This run uses the ASAP7 PDK with modified .lib files. The gates' delay, capacitance and power values were changed, so the results differ from those of the original ASAP7. The other PDK files (.lef, .gds, wire RC) are unchanged.

==> src/rtl/ddr5_cmd_sequencer.sv <==
// Single-channel, in-order DDR5 command sequencer (open-page policy).
// One request in flight; tracks the open row and tRAS window of all 32 banks.
module ddr5_cmd_sequencer #(
   parameter int T_RCD   = 39,
   parameter int T_RP    = 39,
   parameter int T_RAS   = 76,
   parameter int T_CL    = 40,
   parameter int T_CWD   = 38,
   parameter int T_BURST = 8
) (
   input  logic        clock,
   input  logic        reset_n,
   input  logic        req_valid,
   output logic        req_ready,
   input  logic        req_write,
   input  logic [15:0] req_row,
   input  logic [2:0]  req_bank_group,
   input  logic [1:0]  req_bank,
   input  logic [9:0]  req_col,
   output logic        cmd_valid,
   output logic [3:0]  cmd,
   output logic [2:0]  cmd_bg,
   output logic [1:0]  cmd_bank,
   output logic [15:0] cmd_row,
   output logic [9:0]  cmd_col,
   output logic        done,
   output logic [3:0]  dbg_state
);

   // Handshake: a request transfers on the rising edge where req_valid && req_ready;
   // req_ready is high only while idle, and req_* fields need only be stable that cycle.

   localparam logic [3:0] CMD_NULL = 4'd0, CMD_ACT0 = 4'd1, CMD_ACT1 = 4'd2, CMD_RD0 = 4'd3,
                          CMD_RD1  = 4'd4, CMD_WR0  = 4'd5, CMD_WR1  = 4'd6, CMD_PRE = 4'd7;

   // Each load is the spacing minus the fixed cycles spent in the surrounding states.
   localparam logic [7:0] RAS_LOAD = 8'(T_RAS - 1);
   localparam logic [7:0] RP_LOAD  = 8'(T_RP - 2);
   localparam logic [7:0] RCD_LOAD = 8'(T_RCD - 3);
   localparam logic [7:0] RD_LOAD  = 8'(T_CL + T_BURST - 2);
   localparam logic [7:0] WR_LOAD  = 8'(T_CWD + T_BURST - 2);

   typedef enum logic [3:0] {
      S_IDLE, S_PRE, S_WAIT_RP, S_ACT0, S_ACT1, S_WAIT_RCD, S_CAS0, S_CAS1, S_WAIT_DATA
   } state_t;

   state_t      state, state_nx;
   logic [7:0]  wait_cnt, wait_cnt_nx;
   logic        lat_write;
   logic [15:0] lat_row;
   logic [2:0]  lat_bg;
   logic [1:0]  lat_bank;
   logic [9:0]  lat_col;
   logic [31:0] open_valid;
   logic [15:0] open_row [32];
   logic [7:0]  tras_cnt [32];

   logic        accept;
   logic [4:0]  req_idx, lat_idx;
   logic        cmd_valid_nx, done_nx;
   logic [3:0]  cmd_nx;
   logic [2:0]  bg_nx;
   logic [1:0]  bank_nx;
   logic [15:0] row_nx;
   logic [9:0]  col_nx;

   assign req_idx   = {req_bank_group, req_bank};
   assign lat_idx   = {lat_bg, lat_bank};
   assign dbg_state = state;

   // The command for the next cycle is decided here and registered, so each state
   // names the command that is on the bus while the FSM sits in it.
   always_comb begin
      state_nx     = state;
      wait_cnt_nx  = wait_cnt;
      accept       = 1'b0;
      cmd_valid_nx = 1'b0;
      cmd_nx       = CMD_NULL;
      bg_nx        = 3'd0;
      bank_nx      = 2'd0;
      row_nx       = 16'd0;
      col_nx       = 10'd0;
      done_nx      = 1'b0;
      case (state)
         S_IDLE: begin
            if (req_valid) begin
               accept  = 1'b1;
               bg_nx   = req_bank_group;
               bank_nx = req_bank;
               if (open_valid[req_idx] && open_row[req_idx] == req_row) begin
                  state_nx     = S_CAS0;
                  cmd_valid_nx = 1'b1;
                  cmd_nx       = req_write ? CMD_WR0 : CMD_RD0;
                  col_nx       = req_col;
               end else if (!open_valid[req_idx]) begin
                  state_nx     = S_ACT0;
                  cmd_valid_nx = 1'b1;
                  cmd_nx       = CMD_ACT0;
                  row_nx       = req_row;
               end else begin
                  state_nx     = S_PRE;
                  cmd_valid_nx = (tras_cnt[req_idx] <= 8'd1);
                  cmd_nx       = cmd_valid_nx ? CMD_PRE : CMD_NULL;
                  if (!cmd_valid_nx) begin
                     bg_nx   = 3'd0;
                     bank_nx = 2'd0;
                  end
               end
            end
         end
         S_PRE: begin
            if (cmd_valid) begin
               state_nx    = S_WAIT_RP;
               wait_cnt_nx = RP_LOAD;
            end else if (tras_cnt[lat_idx] <= 8'd1) begin
               // tRAS expires by the next cycle, so PRE may be on the bus then
               cmd_valid_nx = 1'b1;
               cmd_nx       = CMD_PRE;
               bg_nx        = lat_bg;
               bank_nx      = lat_bank;
            end
         end
         S_WAIT_RP: begin
            if (wait_cnt == 8'd0) begin
               state_nx     = S_ACT0;
               cmd_valid_nx = 1'b1;
               cmd_nx       = CMD_ACT0;
               bg_nx        = lat_bg;
               bank_nx      = lat_bank;
               row_nx       = lat_row;
            end else begin
               wait_cnt_nx = wait_cnt - 8'd1;
            end
         end
         S_ACT0: begin
            state_nx     = S_ACT1;
            cmd_valid_nx = 1'b1;
            cmd_nx       = CMD_ACT1;
            bg_nx        = lat_bg;
            bank_nx      = lat_bank;
            row_nx       = lat_row;
         end
         S_ACT1: begin
            state_nx    = S_WAIT_RCD;
            wait_cnt_nx = RCD_LOAD;
         end
         S_WAIT_RCD: begin
            if (wait_cnt == 8'd0) begin
               state_nx     = S_CAS0;
               cmd_valid_nx = 1'b1;
               cmd_nx       = lat_write ? CMD_WR0 : CMD_RD0;
               bg_nx        = lat_bg;
               bank_nx      = lat_bank;
               col_nx       = lat_col;
            end else begin
               wait_cnt_nx = wait_cnt - 8'd1;
            end
         end
         S_CAS0: begin
            state_nx     = S_CAS1;
            cmd_valid_nx = 1'b1;
            cmd_nx       = lat_write ? CMD_WR1 : CMD_RD1;
            bg_nx        = lat_bg;
            bank_nx      = lat_bank;
            col_nx       = lat_col;
         end
         S_CAS1: begin
            state_nx    = S_WAIT_DATA;
            wait_cnt_nx = lat_write ? WR_LOAD : RD_LOAD;
         end
         S_WAIT_DATA: begin
            done_nx = (wait_cnt == 8'd1);
            if (wait_cnt == 8'd0) state_nx = S_IDLE;
            else                  wait_cnt_nx = wait_cnt - 8'd1;
         end
         default: state_nx = S_IDLE;
      endcase
   end

   always_ff @(posedge clock or negedge reset_n) begin
      if (!reset_n) begin
         state     <= S_IDLE;
         wait_cnt  <= 8'd0;
         req_ready <= 1'b1;
         cmd_valid <= 1'b0;
         cmd       <= CMD_NULL;
         cmd_bg    <= 3'd0;
         cmd_bank  <= 2'd0;
         cmd_row   <= 16'd0;
         cmd_col   <= 10'd0;
         done      <= 1'b0;
         lat_write <= 1'b0;
         lat_row   <= 16'd0;
         lat_bg    <= 3'd0;
         lat_bank  <= 2'd0;
         lat_col   <= 10'd0;
      end else begin
         state     <= state_nx;
         wait_cnt  <= wait_cnt_nx;
         req_ready <= (state_nx == S_IDLE);
         cmd_valid <= cmd_valid_nx;
         cmd       <= cmd_nx;
         cmd_bg    <= bg_nx;
         cmd_bank  <= bank_nx;
         cmd_row   <= row_nx;
         cmd_col   <= col_nx;
         done      <= done_nx;
         if (accept) begin
            lat_write <= req_write;
            lat_row   <= req_row;
            lat_bg    <= req_bank_group;
            lat_bank  <= req_bank;
            lat_col   <= req_col;
         end
      end
   end

   // Bank table: ACT0 opens the row and arms tRAS; an issued PRE closes the bank.
   always_ff @(posedge clock or negedge reset_n) begin
      if (!reset_n) begin
         open_valid <= 32'd0;
         for (int i = 0; i < 32; i++) begin
            open_row[i] <= 16'd0;
            tras_cnt[i] <= 8'd0;
         end
      end else begin
         for (int i = 0; i < 32; i++) begin
            if (state == S_ACT0 && 5'(i) == lat_idx) begin
               open_valid[i] <= 1'b1;
               open_row[i]   <= lat_row;
               tras_cnt[i]   <= RAS_LOAD;
            end else begin
               if (state == S_PRE && cmd_valid && 5'(i) == lat_idx) open_valid[i] <= 1'b0;
               if (tras_cnt[i] != 8'd0) tras_cnt[i] <= tras_cnt[i] - 8'd1;
            end
         end
      end
   end

endmodule

==> config.mk <==
export PLATFORM = asap7
export DESIGN_NAME = ddr5_cmd_sequencer
export DESIGN_NICKNAME = d
export VERILOG_FILES = /design/src/rtl/ddr5_cmd_sequencer.sv
export SDC_FILE = /design/constraint.sdc
export NUM_CORES = 2
export LEC_CHECK = 0
export ABC_CLOCK_PERIOD_IN_PS = 280
export BC_NLDM_LIB_FILES = /design/modified/asap7sc7p5t_AO_RVT_FF_nldm_211120.lib /design/modified/asap7sc7p5t_INVBUF_RVT_FF_nldm_220122.lib /design/modified/asap7sc7p5t_OA_RVT_FF_nldm_211120.lib /design/modified/asap7sc7p5t_SIMPLE_RVT_FF_nldm_211120.lib /design/modified/asap7sc7p5t_SEQ_RVT_FF_nldm_220123.lib
export BUFFER_PORTS_ARGS = -buffer_cell BUFx2_ASAP7_75t_R
export CORE_ASPECT_RATIO = 0.9
export CORE_MARGIN = 1
export CORE_UTILIZATION = 60
export CORNER = BC
export CTS_BUF_LIST = BUFx16f_ASAP7_75t_R
export CTS_CLUSTER_SIZE = 12
export DETAILED_ROUTE_END_ITERATION = 8
export PLACE_DENSITY = 0.85
export SKIP_LAST_GASP = 1
export SYNTH_ARGS = -nofsm -noshare
export SYNTH_HDL_FRONTEND = slang
export SYNTH_SLANG_ARGS = --single-unit
==> constraint.sdc <==
# times in ps, capacitances in fF
create_clock -name clock -period 280 [get_ports clock]
set_input_delay 56 -clock clock [delete_from_list [all_inputs] [get_ports clock]]
set_output_delay 56 -clock clock [all_outputs]
set_load 10 [all_outputs]
==> asap7_excerpts/config.mk <==
# From asap7/config.mk (excerpt)
# The design's config.mk overrides what is set with ?=.
export DONT_USE_CELLS          = *x1p*_ASAP7* *xp*_ASAP7*
export DONT_USE_CELLS          += SDF* ICG*
export IO_PLACER_H             ?= M4
export IO_PLACER_V             ?= M5
export PLACE_DENSITY ?= 0.60
export MIN_ROUTING_LAYER       ?= M2
export MIN_CLK_ROUTING_LAYER   ?= M4
export MAX_ROUTING_LAYER       ?= M7
==> asap7_excerpts/tech.lef <==
# From asap7/lef/asap7_tech_1x_201209.lef (excerpt)
LAYER M1
  TYPE ROUTING ;
  DIRECTION VERTICAL ;
  PITCH 0.036 ;
  WIDTH 0.018 ;
END M1
LAYER M2
  TYPE ROUTING ;
  DIRECTION HORIZONTAL ;
  WIDTH 0.018 ;
  PITCH 0.045 0.036 ;
END M2
LAYER M3
  TYPE ROUTING ;
  DIRECTION VERTICAL ;
  PITCH 0.036 ;
  WIDTH 0.018 ;
END M3
LAYER M4
  TYPE ROUTING ;
  DIRECTION HORIZONTAL ;
  PITCH 0.048 ;
  WIDTH 0.024 ;
END M4
LAYER M5
  TYPE ROUTING ;
  DIRECTION VERTICAL ;
  PITCH 0.048 ;
  WIDTH 0.024 ;
END M5
LAYER M6
  TYPE ROUTING ;
  DIRECTION HORIZONTAL ;
  PITCH 0.064 ;
  WIDTH 0.032 ;
END M6
LAYER M7
  TYPE ROUTING ;
  DIRECTION VERTICAL ;
  PITCH 0.064 ;
  WIDTH 0.032 ;
  TYPE ROUTING ;
  DIRECTION VERTICAL ;
END M7
# From asap7/lef/asap7sc7p5t_28_R_1x_220121a.lef (excerpt)
SITE asap7sc7p5t
  CLASS CORE ;
  SIZE 0.054 BY 0.270 ;
END asap7sc7p5t
==> asap7_excerpts/setRC.tcl <==
# From asap7/setRC.tcl (excerpt)
# Resistance in kohm and capacitance in fF, per um of wire. Final timing uses extracted values instead.
set_layer_rc -layer M2 -resistance 4.62311E-02 -capacitance 1.84542E-01
set_layer_rc -layer M3 -resistance 3.63251E-02 -capacitance 1.53955E-01
set_layer_rc -layer M4 -resistance 2.03083E-02 -capacitance 1.89434E-01
set_layer_rc -layer M5 -resistance 1.93005E-02 -capacitance 1.71593E-01
set_layer_rc -layer M6 -resistance 1.18619E-02 -capacitance 1.76146E-01
set_layer_rc -layer M7 -resistance 1.25311E-02 -capacitance 1.47030E-01
set_wire_rc -signal -resistance 3.23151E-02 -capacitance 1.73323E-01
set_wire_rc -clock -resistance 5.13971E-02 -capacitance 1.44549E-01
==> asap7_excerpts/modified/cells.lib <==
/* modified .lib: these are not the original PDK's values */
/* Excerpt of the modified library that the flow read. Cells: for some kinds of gate, the type with
   the most instances after synthesis. It also covers part of the worst setup path after synthesis.
   Delay tables are given for some arcs of that path, cut to the rows and columns near its slews and
   loads. Of an arc's conditions, only those that set its delay on the path are kept. Further tables
   are examples, with their first few index points only. Units and nominal conditions, the same in
   each file, are given once. Other cells, attributes and tables are omitted. */
/* /design/modified/asap7sc7p5t_AO_RVT_FF_nldm_211120.lib (modified) */
library (asap7sc7p5t_AO_RVT_FF_nldm_211120) {
  delay_model : table_lookup;
  capacitive_load_unit (1,ff);
  leakage_power_unit : "1pW";
  time_unit : "1ps";
  voltage_unit : "1V";
  nom_voltage : 0.77;
  lu_table_template (delay_template_7x7_x1) {
    variable_1 : input_net_transition;
    variable_2 : total_output_net_capacitance;
  }
  power_lut_template (power_template_7x7_x1) {
    variable_1 : input_transition_time;
    variable_2 : total_output_net_capacitance;
  }
  cell (AO22x2_ASAP7_75t_R) {
    area : 0.1458;
    pin (Y) {
      direction : output;
      function : "(A1 * A2) + (B1 * B2)";
      max_capacitance : 92.16;
      timing () {
        related_pin : "A2";
        timing_sense : positive_unate;
        timing_type : combinational;
        when : "(A1 * !B1 * !B2)";
        cell_rise (delay_template_7x7_x1) {
          index_1 ("5, 10, 20");
          index_2 ("1.44, 2.88, 5.76");
          values ( \
            "13.137, 15.1343, 18.5572", \
            "14.2742, 16.2709, 19.6953", \
            "16.5292, 18.4864, 21.9152" \
          );
        }
      }
    }
    pin (A1) {
      direction : input;
      capacitance : 0.492525;
    }
    pin (A2) {
      direction : input;
      capacitance : 0.535301;
    }
    pin (B1) {
      direction : input;
      capacitance : 0.524068;
    }
    pin (B2) {
      direction : input;
      capacitance : 0.557939;
    }
  }
  cell (AOI21x1_ASAP7_75t_R) {
    area : 0.11664;
    leakage_power () {
      value : 80.7926;
    }
    pin (Y) {
      direction : output;
      function : "(!A1 * !B) + (!A2 * !B)";
      max_capacitance : 23.04;
      internal_power () {
        related_pin : "B";
        when : "(!A1 * !A2)";
        rise_power (power_template_7x7_x1) {
          index_1 ("5, 10");
          index_2 ("0.36, 0.72, 1.44");
          values ( \
            "0.214368, 0.217524, 0.220804", \
            "0.21076, 0.212511, 0.2156" \
          );
        }
      }
    }
    pin (A1) {
      direction : input;
      capacitance : 1.06622;
    }
    pin (A2) {
      direction : input;
      capacitance : 0.937202;
    }
    pin (B) {
      direction : input;
      capacitance : 1.06779;
    }
  }
}
/* /design/modified/asap7sc7p5t_INVBUF_RVT_FF_nldm_220122.lib (modified) */
library (asap7sc7p5t_INVBUF_RVT_FF_nldm_211120) {
  lu_table_template (delay_template_7x7_x1) {
    variable_1 : input_net_transition;
    variable_2 : total_output_net_capacitance;
  }
  cell (BUFx2_ASAP7_75t_R) {
    area : 0.0729;
    leakage_power () {
      value : 97.416;
    }
    pin (Y) {
      direction : output;
      function : "A";
      max_capacitance : 92.16;
    }
    pin (A) {
      direction : input;
      capacitance : 0.536649;
    }
  }
  cell (BUFx6f_ASAP7_75t_R) {
    area : 0.1458;
    pin (Y) {
      direction : output;
      function : "A";
      max_capacitance : 184.32;
      timing () {
        related_pin : "A";
        timing_sense : positive_unate;
        timing_type : combinational;
        cell_rise (delay_template_7x7_x1) {
          index_1 ("10, 20");
          index_2 ("2.88, 5.76");
          values ( \
            "8.41843, 9.5339", \
            "10.0917, 11.2201" \
          );
        }
      }
    }
    pin (A) {
      direction : input;
      capacitance : 1.23984;
    }
  }
  cell (INVx1_ASAP7_75t_R) {
    area : 0.04374;
    leakage_power () {
      value : 31.3116;
    }
    pin (Y) {
      direction : output;
      function : "!A";
      max_capacitance : 46.08;
      timing () {
        related_pin : "A";
        timing_sense : negative_unate;
        timing_type : combinational;
        cell_rise (delay_template_7x7_x1) {
          index_1 ("5, 10, 20");
          index_2 ("0.72, 1.44");
          values ( \
            "5.19954, 7.1766", \
            "6.6792, 8.86013", \
            "8.7732, 11.6701" \
          );
        }
      }
    }
    pin (A) {
      direction : input;
      capacitance : 0.642693;
    }
  }
}
/* /design/modified/asap7sc7p5t_OA_RVT_FF_nldm_211120.lib (modified) */
library (asap7sc7p5t_OA_RVT_FF_nldm_211120) {
  lu_table_template (delay_template_7x7_x1) {
    variable_1 : input_net_transition;
    variable_2 : total_output_net_capacitance;
  }
  cell (OA211x2_ASAP7_75t_R) {
    area : 0.11664;
    pin (Y) {
      direction : output;
      function : "(A1 * B * C) + (A2 * B * C)";
      max_capacitance : 92.16;
      timing () {
        related_pin : "C";
        timing_sense : positive_unate;
        timing_type : combinational;
        when : "(A1 * A2 * B)";
        cell_fall (delay_template_7x7_x1) {
          index_1 ("5, 10, 20");
          index_2 ("1.44, 2.88");
          values ( \
            "22.5293, 24.9399", \
            "23.7966, 26.2183", \
            "26.5196, 28.9453" \
          );
        }
      }
    }
    pin (A1) {
      direction : input;
      capacitance : 0.427521;
    }
    pin (A2) {
      direction : input;
      capacitance : 0.450631;
    }
    pin (B) {
      direction : input;
      capacitance : 0.345243;
    }
    pin (C) {
      direction : input;
      capacitance : 0.353336;
    }
  }
  cell (OA21x2_ASAP7_75t_R) {
    area : 0.10206;
    leakage_power () {
      value : 171.67;
    }
    pin (Y) {
      direction : output;
      function : "(A1 * B) + (A2 * B)";
      max_capacitance : 92.16;
    }
    pin (A1) {
      direction : input;
      capacitance : 0.488502;
    }
    pin (A2) {
      direction : input;
      capacitance : 0.512307;
    }
    pin (B) {
      direction : input;
      capacitance : 0.502694;
    }
  }
}
/* /design/modified/asap7sc7p5t_SIMPLE_RVT_FF_nldm_211120.lib (modified) */
library (asap7sc7p5t_SIMPLE_RVT_FF_nldm_250407) {
  lu_table_template (delay_template_7x7) {
    variable_1 : input_net_transition;
    variable_2 : total_output_net_capacitance;
  }
  power_lut_template (power_template_7x7) {
    variable_1 : input_transition_time;
    variable_2 : total_output_net_capacitance;
  }
  cell (AND3x1_ASAP7_75t_R) {
    area : 0.08748;
    cell_leakage_power : 45.7824;
    leakage_power () {
      value : 45.7824;
    }
    pin (Y) {
      direction : output;
      function : "(A * B * C)";
      max_capacitance : 46.08;
    }
    pin (A) {
      direction : input;
      capacitance : 0.581457;
    }
    pin (B) {
      direction : input;
      capacitance : 0.545078;
    }
    pin (C) {
      direction : input;
      capacitance : 0.574421;
    }
  }
  cell (AND5x2_ASAP7_75t_R) {
    area : 0.2916;
    pin (Y) {
      direction : output;
      function : "(A * B * C * D * E)";
      max_capacitance : 368.64;
      timing () {
        related_pin : "E";
        timing_sense : positive_unate;
        timing_type : combinational;
        cell_rise (delay_template_7x7) {
          index_1 ("5, 10");
          index_2 ("5.76, 11.52");
          values ( \
            "28.7202, 35.9896", \
            "29.3741, 36.6462" \
          );
        }
      }
    }
    pin (A) {
      direction : input;
      capacitance : 0.967101;
    }
    pin (B) {
      direction : input;
      capacitance : 0.924354;
    }
    pin (C) {
      direction : input;
      capacitance : 0.952647;
    }
    pin (D) {
      direction : input;
      capacitance : 0.92301;
    }
    pin (E) {
      direction : input;
      capacitance : 0.912579;
    }
  }
  cell (NAND2x1_ASAP7_75t_R) {
    area : 0.08748;
    cell_leakage_power : 105.883;
    leakage_power () {
      value : 105.883;
    }
    pin (Y) {
      direction : output;
      function : "(!A) + (!B)";
      max_capacitance : 46.08;
      timing () {
        related_pin : "B";
        timing_sense : negative_unate;
        timing_type : combinational;
        cell_fall (delay_template_7x7) {
          index_1 ("20, 40");
          index_2 ("0.72, 1.44");
          values ( \
            "6.17171, 8.16611", \
            "7.39136, 10.0679" \
          );
        }
      }
      internal_power () {
        related_pin : "B";
        rise_power (power_template_7x7) {
          index_1 ("5, 10, 20");
          index_2 ("0.72, 1.44");
          values ( \
            "0.150215, 0.164234", \
            "0.137005, 0.149168", \
            "0.132335, 0.139611" \
          );
        }
      }
    }
    pin (A) {
      direction : input;
      capacitance : 1.07898;
    }
    pin (B) {
      direction : input;
      capacitance : 1.08055;
    }
  }
  cell (NOR2x1_ASAP7_75t_R) {
    area : 0.08748;
    cell_leakage_power : 42.6618;
    leakage_power () {
      value : 42.6618;
    }
    pin (Y) {
      direction : output;
      function : "(!A * !B)";
      max_capacitance : 46.08;
      timing () {
        related_pin : "A";
        timing_sense : negative_unate;
        timing_type : combinational;
        cell_rise (delay_template_7x7) {
          index_1 ("5, 10, 20");
          index_2 ("0.72, 1.44");
          values ( \
            "6.0407, 7.72253", \
            "7.12574, 8.86125", \
            "8.52362, 10.5928" \
          );
        }
      }
    }
    pin (A) {
      direction : input;
      capacitance : 1.1766;
    }
    pin (B) {
      direction : input;
      capacitance : 1.19253;
    }
  }
  cell (OR3x1_ASAP7_75t_R) {
    area : 0.08748;
    cell_leakage_power : 59.7015;
    leakage_power () {
      value : 59.7015;
    }
    pin (Y) {
      direction : output;
      function : "(A) + (B) + (C)";
      max_capacitance : 46.08;
    }
    pin (A) {
      direction : input;
      capacitance : 0.588326;
    }
    pin (B) {
      direction : input;
      capacitance : 0.551868;
    }
    pin (C) {
      direction : input;
      capacitance : 0.581641;
    }
  }
  cell (OR5x1_ASAP7_75t_R) {
    area : 0.11664;
    pin (Y) {
      direction : output;
      function : "(A) + (B) + (C) + (D) + (E)";
      max_capacitance : 46.08;
      timing () {
        related_pin : "D";
        timing_sense : positive_unate;
        timing_type : combinational;
        cell_fall (delay_template_7x7) {
          index_1 ("5, 10");
          index_2 ("0.72, 1.44");
          values ( \
            "21.0905, 23.2493", \
            "21.7252, 23.8853" \
          );
        }
      }
    }
    pin (A) {
      direction : input;
      capacitance : 0.510606;
    }
    pin (B) {
      direction : input;
      capacitance : 0.47023;
    }
    pin (C) {
      direction : input;
      capacitance : 0.468427;
    }
    pin (D) {
      direction : input;
      capacitance : 0.468792;
    }
    pin (E) {
      direction : input;
      capacitance : 0.505484;
    }
  }
  cell (TIEHIx1_ASAP7_75t_R) {
    area : 0.04374;
    cell_leakage_power : 1.00322;
    leakage_power () {
      value : 1.00322;
    }
    pin (H) {
      direction : output;
      function : "1";
    }
  }
  cell (XNOR2x2_ASAP7_75t_R) {
    area : 0.16038;
    cell_leakage_power : 148.19;
    leakage_power () {
      value : 148.19;
    }
    pin (Y) {
      direction : output;
      function : "(A * B) + (!A * !B)";
      max_capacitance : 92.16;
      timing () {
        related_pin : "B";
        timing_sense : non_unate;
        timing_type : combinational;
        cell_rise (delay_template_7x7) {
          index_1 ("5, 10");
          index_2 ("1.44, 2.88");
          values ( \
            "12.1682, 13.5321", \
            "13.0488, 14.4085" \
          );
        }
      }
    }
    pin (A) {
      direction : input;
      capacitance : 0.995661;
    }
    pin (B) {
      direction : input;
      capacitance : 0.933193;
    }
  }
}
/* /design/modified/asap7sc7p5t_SEQ_RVT_FF_nldm_220123.lib (modified) */
library (asap7sc7p5t_SEQ_RVT_FF_nldm_220123) {
  lu_table_template (delay_template_7x7) {
    variable_1 : input_net_transition;
    variable_2 : total_output_net_capacitance;
  }
  power_lut_template (passive_power_template_7x1) {
    variable_1 : input_transition_time;
  }
  cell (DFFASRHQNx1_ASAP7_75t_R) {
    area : 0.37908;
    leakage_power () {
      value : 249.779;
    }
    pin (QN) {
      direction : output;
      function : "IQN";
      max_capacitance : 46.08;
      timing () {
        related_pin : "CLK";
        timing_sense : non_unate;
        timing_type : rising_edge;
        cell_rise (delay_template_7x7) {
          index_1 ("5, 10, 20");
          index_2 ("0.72, 1.44");
          values ( \
            "38.0522, 41.6901", \
            "39.6128, 43.261", \
            "42.4018, 46.0505" \
          );
        }
      }
    }
    pin (CLK) {
      direction : input;
      capacitance : 0.503152;
      internal_power () {
        when : "(!D * !RESETN * !SETN * !QN)";
        rise_power (passive_power_template_7x1) {
          index_1 ("5, 10");
          values ( \
            "0.317775, 0.313177" \
          );
        }
      }
    }
    pin (D) {
      direction : input;
      capacitance : 0.623429;
    }
    pin (RESETN) {
      direction : input;
      capacitance : 0.802909;
    }
    pin (SETN) {
      direction : input;
      capacitance : 1.16446;
    }
    ff (IQN,IQNN) {
      clear : "!SETN";
      clocked_on : "CLK";
      next_state : "!D";
      preset : "!RESETN";
    }
  }
}
The following results are with the modified .lib, not the original.
# The excerpt's cells in the synthesized netlist
# cell_type count total_area_um2
set synth_cell_usage {}
lappend synth_cell_usage {DFFASRHQNx1 881 333.969}
lappend synth_cell_usage {NAND2x1 559 48.901}
lappend synth_cell_usage {AOI21x1 550 64.152}
lappend synth_cell_usage {AND3x1 520 45.490}
lappend synth_cell_usage {BUFx2 358 26.098}
lappend synth_cell_usage {INVx1 244 10.673}
lappend synth_cell_usage {OA21x2 147 15.003}
lappend synth_cell_usage {OR3x1 95 8.311}
lappend synth_cell_usage {NOR2x1 85 7.436}
lappend synth_cell_usage {OA211x2 83 9.681}
lappend synth_cell_usage {XNOR2x2 52 8.340}
lappend synth_cell_usage {AO22x2 10 1.458}
lappend synth_cell_usage {OR5x1 7 0.816}
lappend synth_cell_usage {BUFx6f 6 0.875}
lappend synth_cell_usage {AND5x2 2 0.583}
lappend synth_cell_usage {TIEHIx1 1 0.044}
lappend synth_cell_usage {{types not in the excerpt (28)} 1083 114.205}
lappend synth_cell_usage {{all cells} 4683 696.035}

# Cell delays on the worst setup path before layout
# OpenSTA, ideal clock, no wires.
dict set report synth_path_start {
  path_kind {input-to-reg}
  port_arrival_ps 56.0
}
# cell_type pins edges input_slew_ps output_load_fF cell_delay_ps t_out_ps
set synth_arcs {}
lappend synth_arcs {BUFx3 {A to Y} {rise to rise} 0.0 5.52 9.5 65.5}
lappend synth_arcs {BUFx2 {A to Y} {rise to rise} 9.3 9.20 16.6 82.2}
lappend synth_arcs {BUFx2 {A to Y} {rise to rise} 19.8 9.57 18.9 101.0}
lappend synth_arcs {NAND2x1 {B to Y} {rise to fall} 20.6 0.35 5.2 106.2}
lappend synth_arcs {OA211x2 {C to Y} {fall to fall} 6.4 0.47 21.3 127.4}
lappend synth_arcs {OR5x1 {D to Y} {fall to fall} 7.3 0.55 20.9 148.3}
lappend synth_arcs {AND4x1 {D to Y} {fall to fall} 7.1 0.84 10.4 158.7}
lappend synth_arcs {XNOR2x2 {B to Y} {fall to rise} 5.6 1.47 12.3 171.0}
lappend synth_arcs {AND5x2 {E to Y} {rise to rise} 5.4 0.56 22.2 193.2}
lappend synth_arcs {AND4x1 {D to Y} {rise to rise} 7.8 1.57 20.2 213.4}
lappend synth_arcs {AND3x1 {C to Y} {rise to rise} 12.4 1.78 17.4 230.8}
lappend synth_arcs {BUFx6f {A to Y} {rise to rise} 12.2 5.29 9.7 240.5}
lappend synth_arcs {AO22x2 {A2 to Y} {rise to rise} 5.8 0.62 12.2 252.7}
dict set report synth_capture {
  t_arrival_ps 252.7
  required_ps 265.0
  path_slack_ps 12.3
}

The following results are with the modified .lib, not the original.
==> summary.md <==
| Metric | Value |
|---|---|
| Status | `finished, final reports clean` |
| Buffers and inverters on the worst path | `1` |
| Post-synthesis compound-gate area fraction | `0.2113` |
| CTS sink count | `just under 900` |
| Total CTS buffers | `between 80 and 90` |
| Worst R2R Path Depth | `11` |
| FF-to-FF setup slack | `13 ps` |
| Clock Power Share | `0.533` |
| Slowest cell on the critical path | `DFFASRHQNx1` |
| Worst r2r src | `open_row[129]` |
| Setup violations, final | `0` |
| Crit share post-route | `0.9528` |
| Final Power | `approximately 6900 uW` |
| CTS tree | `built` |
| GR Overflow Total | `0` |
| Simple logic cell fraction of the synthesized area | `0.2372` |
| Final setup margin | `approximately 13 ps` |
| Largest family of logic cells by synthesized area | `simple AND/OR/NAND/NOR gates` |
| Clock-pin slew on the worst setup and hold paths | `~7.6 ps` |
| Combinational share of power | `0.102` |
| Minimum clock period after layout | `~270 ps` |
| Setup Skew | `~6.8 ps` |
| Critical path's largest stage delay | `~52 ps` |
| Worst-margin pin slew | `248.6 ps` |
| Initial Util | `0.6042` |
| Post-Synthesis Cells | `4683` |
| Setup Buffers After CTS | `0` |
| Worst Setup Start Kind | `flop` |
| # IOs | `slightly below 80` |
| Hold buffers post-CTS | `0` |
| Max-Cap Viols | `0` |
| Post-synthesis xor/xnor area fraction | `0.01544` |
| Worst hold path type | `in2async` |
| Routed M3 length | `roughly 8600 um` |
| Yosys warns | `1` |
| CTS root buf | `BUFx16f` |
| Critical Path AT | `295 ps` |
| Clk Latency, worst-skew pair | `around 49 ps` |
| Sw Pwr | `around 2300 uW` |
| Pre-CTS WS | `-16.14 ps` |
| Mapped Area | `between 600 and 700 sq um` |
| Worst slew margin | `0.2232` |
| R2R Path End | `cmd_col[1]` |
| Vias in the first global route | `44743` |
| Crit Path Category | `reg2reg` |
| Die span in y | `between 30 and 40 um` |
| Synth cell types | `44` |
| Uppermost layer routed | `M7` |
| WL final | `between 15000 and 20000 um` |
| CTS H-tree depth | `3` |
| Leak | `around 0.45 uW` |
| Worst Setup SP | `open_row[129]` |
| M2 WL | `4952 um` |
| Async set-reset flop share out of synthesis | `1.000` |
| DR vias | `51714` |
| Ant. Diodes | `0` |
| Count leader, synth | `DFFASRHQNx1` |
| Sequential element share of the synthesized area | `0.4798` |
| Max FO, Critical Path | `11` |
| Worst setup EP type | `flop` |
| Layout net count | `5706` |
| Core Rows | `~120` |
| Fin area | `781.4 sq um` |
| Setup TNS | `0 ps` |
| Cell Pwr Density | `8820 mW/mm^2` |
| Synthesis-to-finish area growth | `12.26%` |
| Die Span X | `~38 um` |
| Critical path's top delay family | `simple AND/OR/NAND/NOR gates` |
| Final Wtd Congestion | `~0.63` |
| Routed Antenna Nets | `0` |
| Synth top area share | `0.4798` |
| VDD IR-drop max | `5.871 mV` |
| Area after DPL | `753.7 sq um` |
| WL M4 | `3510 um` |
| Syn Area/Cell | `~0.15 sq um` |
| IO buf count | `between 70 and 80` |
| RSZ-0062 raised after global routing | `false` |
| Post-cts resize count | `0` |
| Clock Tree Buf Depth | `3` |
| Vias per cell | `a little under 9` |
| Synth area leaders | `DFFASRHQNx1, AOI21x1, NAND2x1` |
| Fillers | `5331` |
| Remaining DRCs | `0` |
| Post-synth top flop | `DFFASRHQNx1` |
| Crit-path cells | `AND2x4 -> AO211x2 -> OA211x2 -> OA211x2 -> AOI22x1 -> AND5x2 -> AND5x2 -> AND4x1 -> AND3x1 -> BUFx6f -> AO22x2` |
| #FFs+latches synth | `slightly below 900` |
| Core area | `approximately 0.0012 sq mm` |
| DR WL/cell | `2.935 um` |
| Full die area | `0.001300 sq mm` |
| Cell taking the most area after synthesis | `DFFASRHQNx1` |
| Switching Fraction | `0.3351` |
| Power share of the sequential group | `0.365` |
| Pin count of the biggest net entering global routing | `85` |
| DR pass1 iterations | `6` |
| Fraction of layout cells with a size suffix above 1 | `0.2326` |
| Global-route wire length before repair | `~26000 um` |
| Adder-Cell Fraction of Synth Area | `0` |
| Worst hold slack | `9.200 ps` |
| Initial DRC count | `about 1800` |
| Final hold violation count | `0` |
| Total Routing Usage GR | `0.1580` |
| Cell Int Power | `4582 uW` |
| Placed wire-length estimate | `12420 um` |
| Final Max Tran Viols | `0` |
| Req. time, crit path | `roughly 310 ps` |
| Top post-synthesis cells by count | `DFFASRHQNx1, NAND2x1, AOI21x1, AND3x1, AND2x2` |
| FMAX | `3748 MHz` |
registers in the layout (all words and copies together) (netlist names):
signal	count
open_row	512
cmd_bank	2
cmd	3
done	1
lat_bank	2
lat_row	16
cmd_row	16
lat_write	1
open_valid	32
dbg_state	4
lat_bg	3
wait_cnt	8
req_ready	1
lat_col	10
cmd_col	10
cmd_bg	3
tras_cnt	256
cmd_valid	1
area by class of cell:
cell class,count,area [sq um],share of cell area
clock buffer,85,27.26,0.03489
multi-input combinational,3182,322.9,0.4133
timing repair buffer,396,38.75,0.04960
tap,298,8.690,0.01112
sequential,881,334.0,0.4274
tie,882,38.58,0.04937
inverter,245,10.79,0.01381
clock inverter,3,0.4082,0.0005224
cell usage in the layout, fill, tap and decap left out, drive strengths merged:
cell	instances
OA221	1
AOI21	550
AO32	21
BUF	481
AOI211	4
AO22	18
OA222	1
OAI22	24
AOI22	5
AND2	377
AO211	25
OR4	27
TIEHI	881
AO222	1
OR3	95
NAND2	559
AO21	245
AND4	93
OA211	83
OA22	3
TIELO	1
XNOR2	52
NAND3	10
OR5	7
XOR2	15
DFFASRHQN	881
OAI21	51
NOR2	85
OR2	36
OA33	1
AO33	80
AO221	13
AND3	520
OA21	147
INV	248
AOI221	2
AND5	31
power by group through the flow:
stage | combinational, uW | sequential (uW) | clock (uW)
5_1_grt | 728 | 2510 | 3810
3_5_place_dp | 679 | 2550 | 0
4_1_cts | 681 | 2520 | 3660
2_1_floorplan | 446 | 2550 | 0
3_3_place_gp | 674 | 2550 | 0
6_report | 700 | 2520 | 3670
how the worst max path moves through the flow:
stage | end | slack [ps] | cells past startpoint
floorplan | cmd_col[0] | 12 | 13
global placement | cmd_col[2] | -16 | 13
detailed placement | cmd_col[1] | -16 | 13
CTS | cmd_col[1] | 21 | 11
global route | cmd_col[2] | 13 | 11
finish | cmd_col[1] | 13 | 11
per-layer routing:
metal | vias up | GRT usage
M1 | 17263 | -
M2 | 28154 | 0.3763
M3 | 5755 | 0.3170
M4 | 497 | 0.06152
M5 | 41 | 0.02618
M6 | 4 | 0.00004718
M7 | - | 0.0002974
cells by family after synthesis:
kind of cell / Yosys count
AND/OR/NAND/NOR: 1840
flip-flops: 881
XOR/XNOR: 67
AO/OA/AOI/OAI: 1275
buffers and inverters: 618
other: 2
worst reg2reg max path: cells and delay by family (launching register included):
family / cells / stage delay [ps]
AND/OR/NAND/NOR: 5 / 108
AO/OA/AOI/OAI: 5 / 79
flip-flops: 1 / 52
buffers and inverters: 1 / 10
stage by stage:
step           cells  utilization
2_1_floorplan   5563            -
3_3_place_gp    5884       0.6542
6_report        5972       0.6783
3_5_place_dp    5884       0.6542
5_1_grt         5972       0.6783
4_1_cts         5972       0.6783
Note: power is estimated with default switching activity, not from simulation.
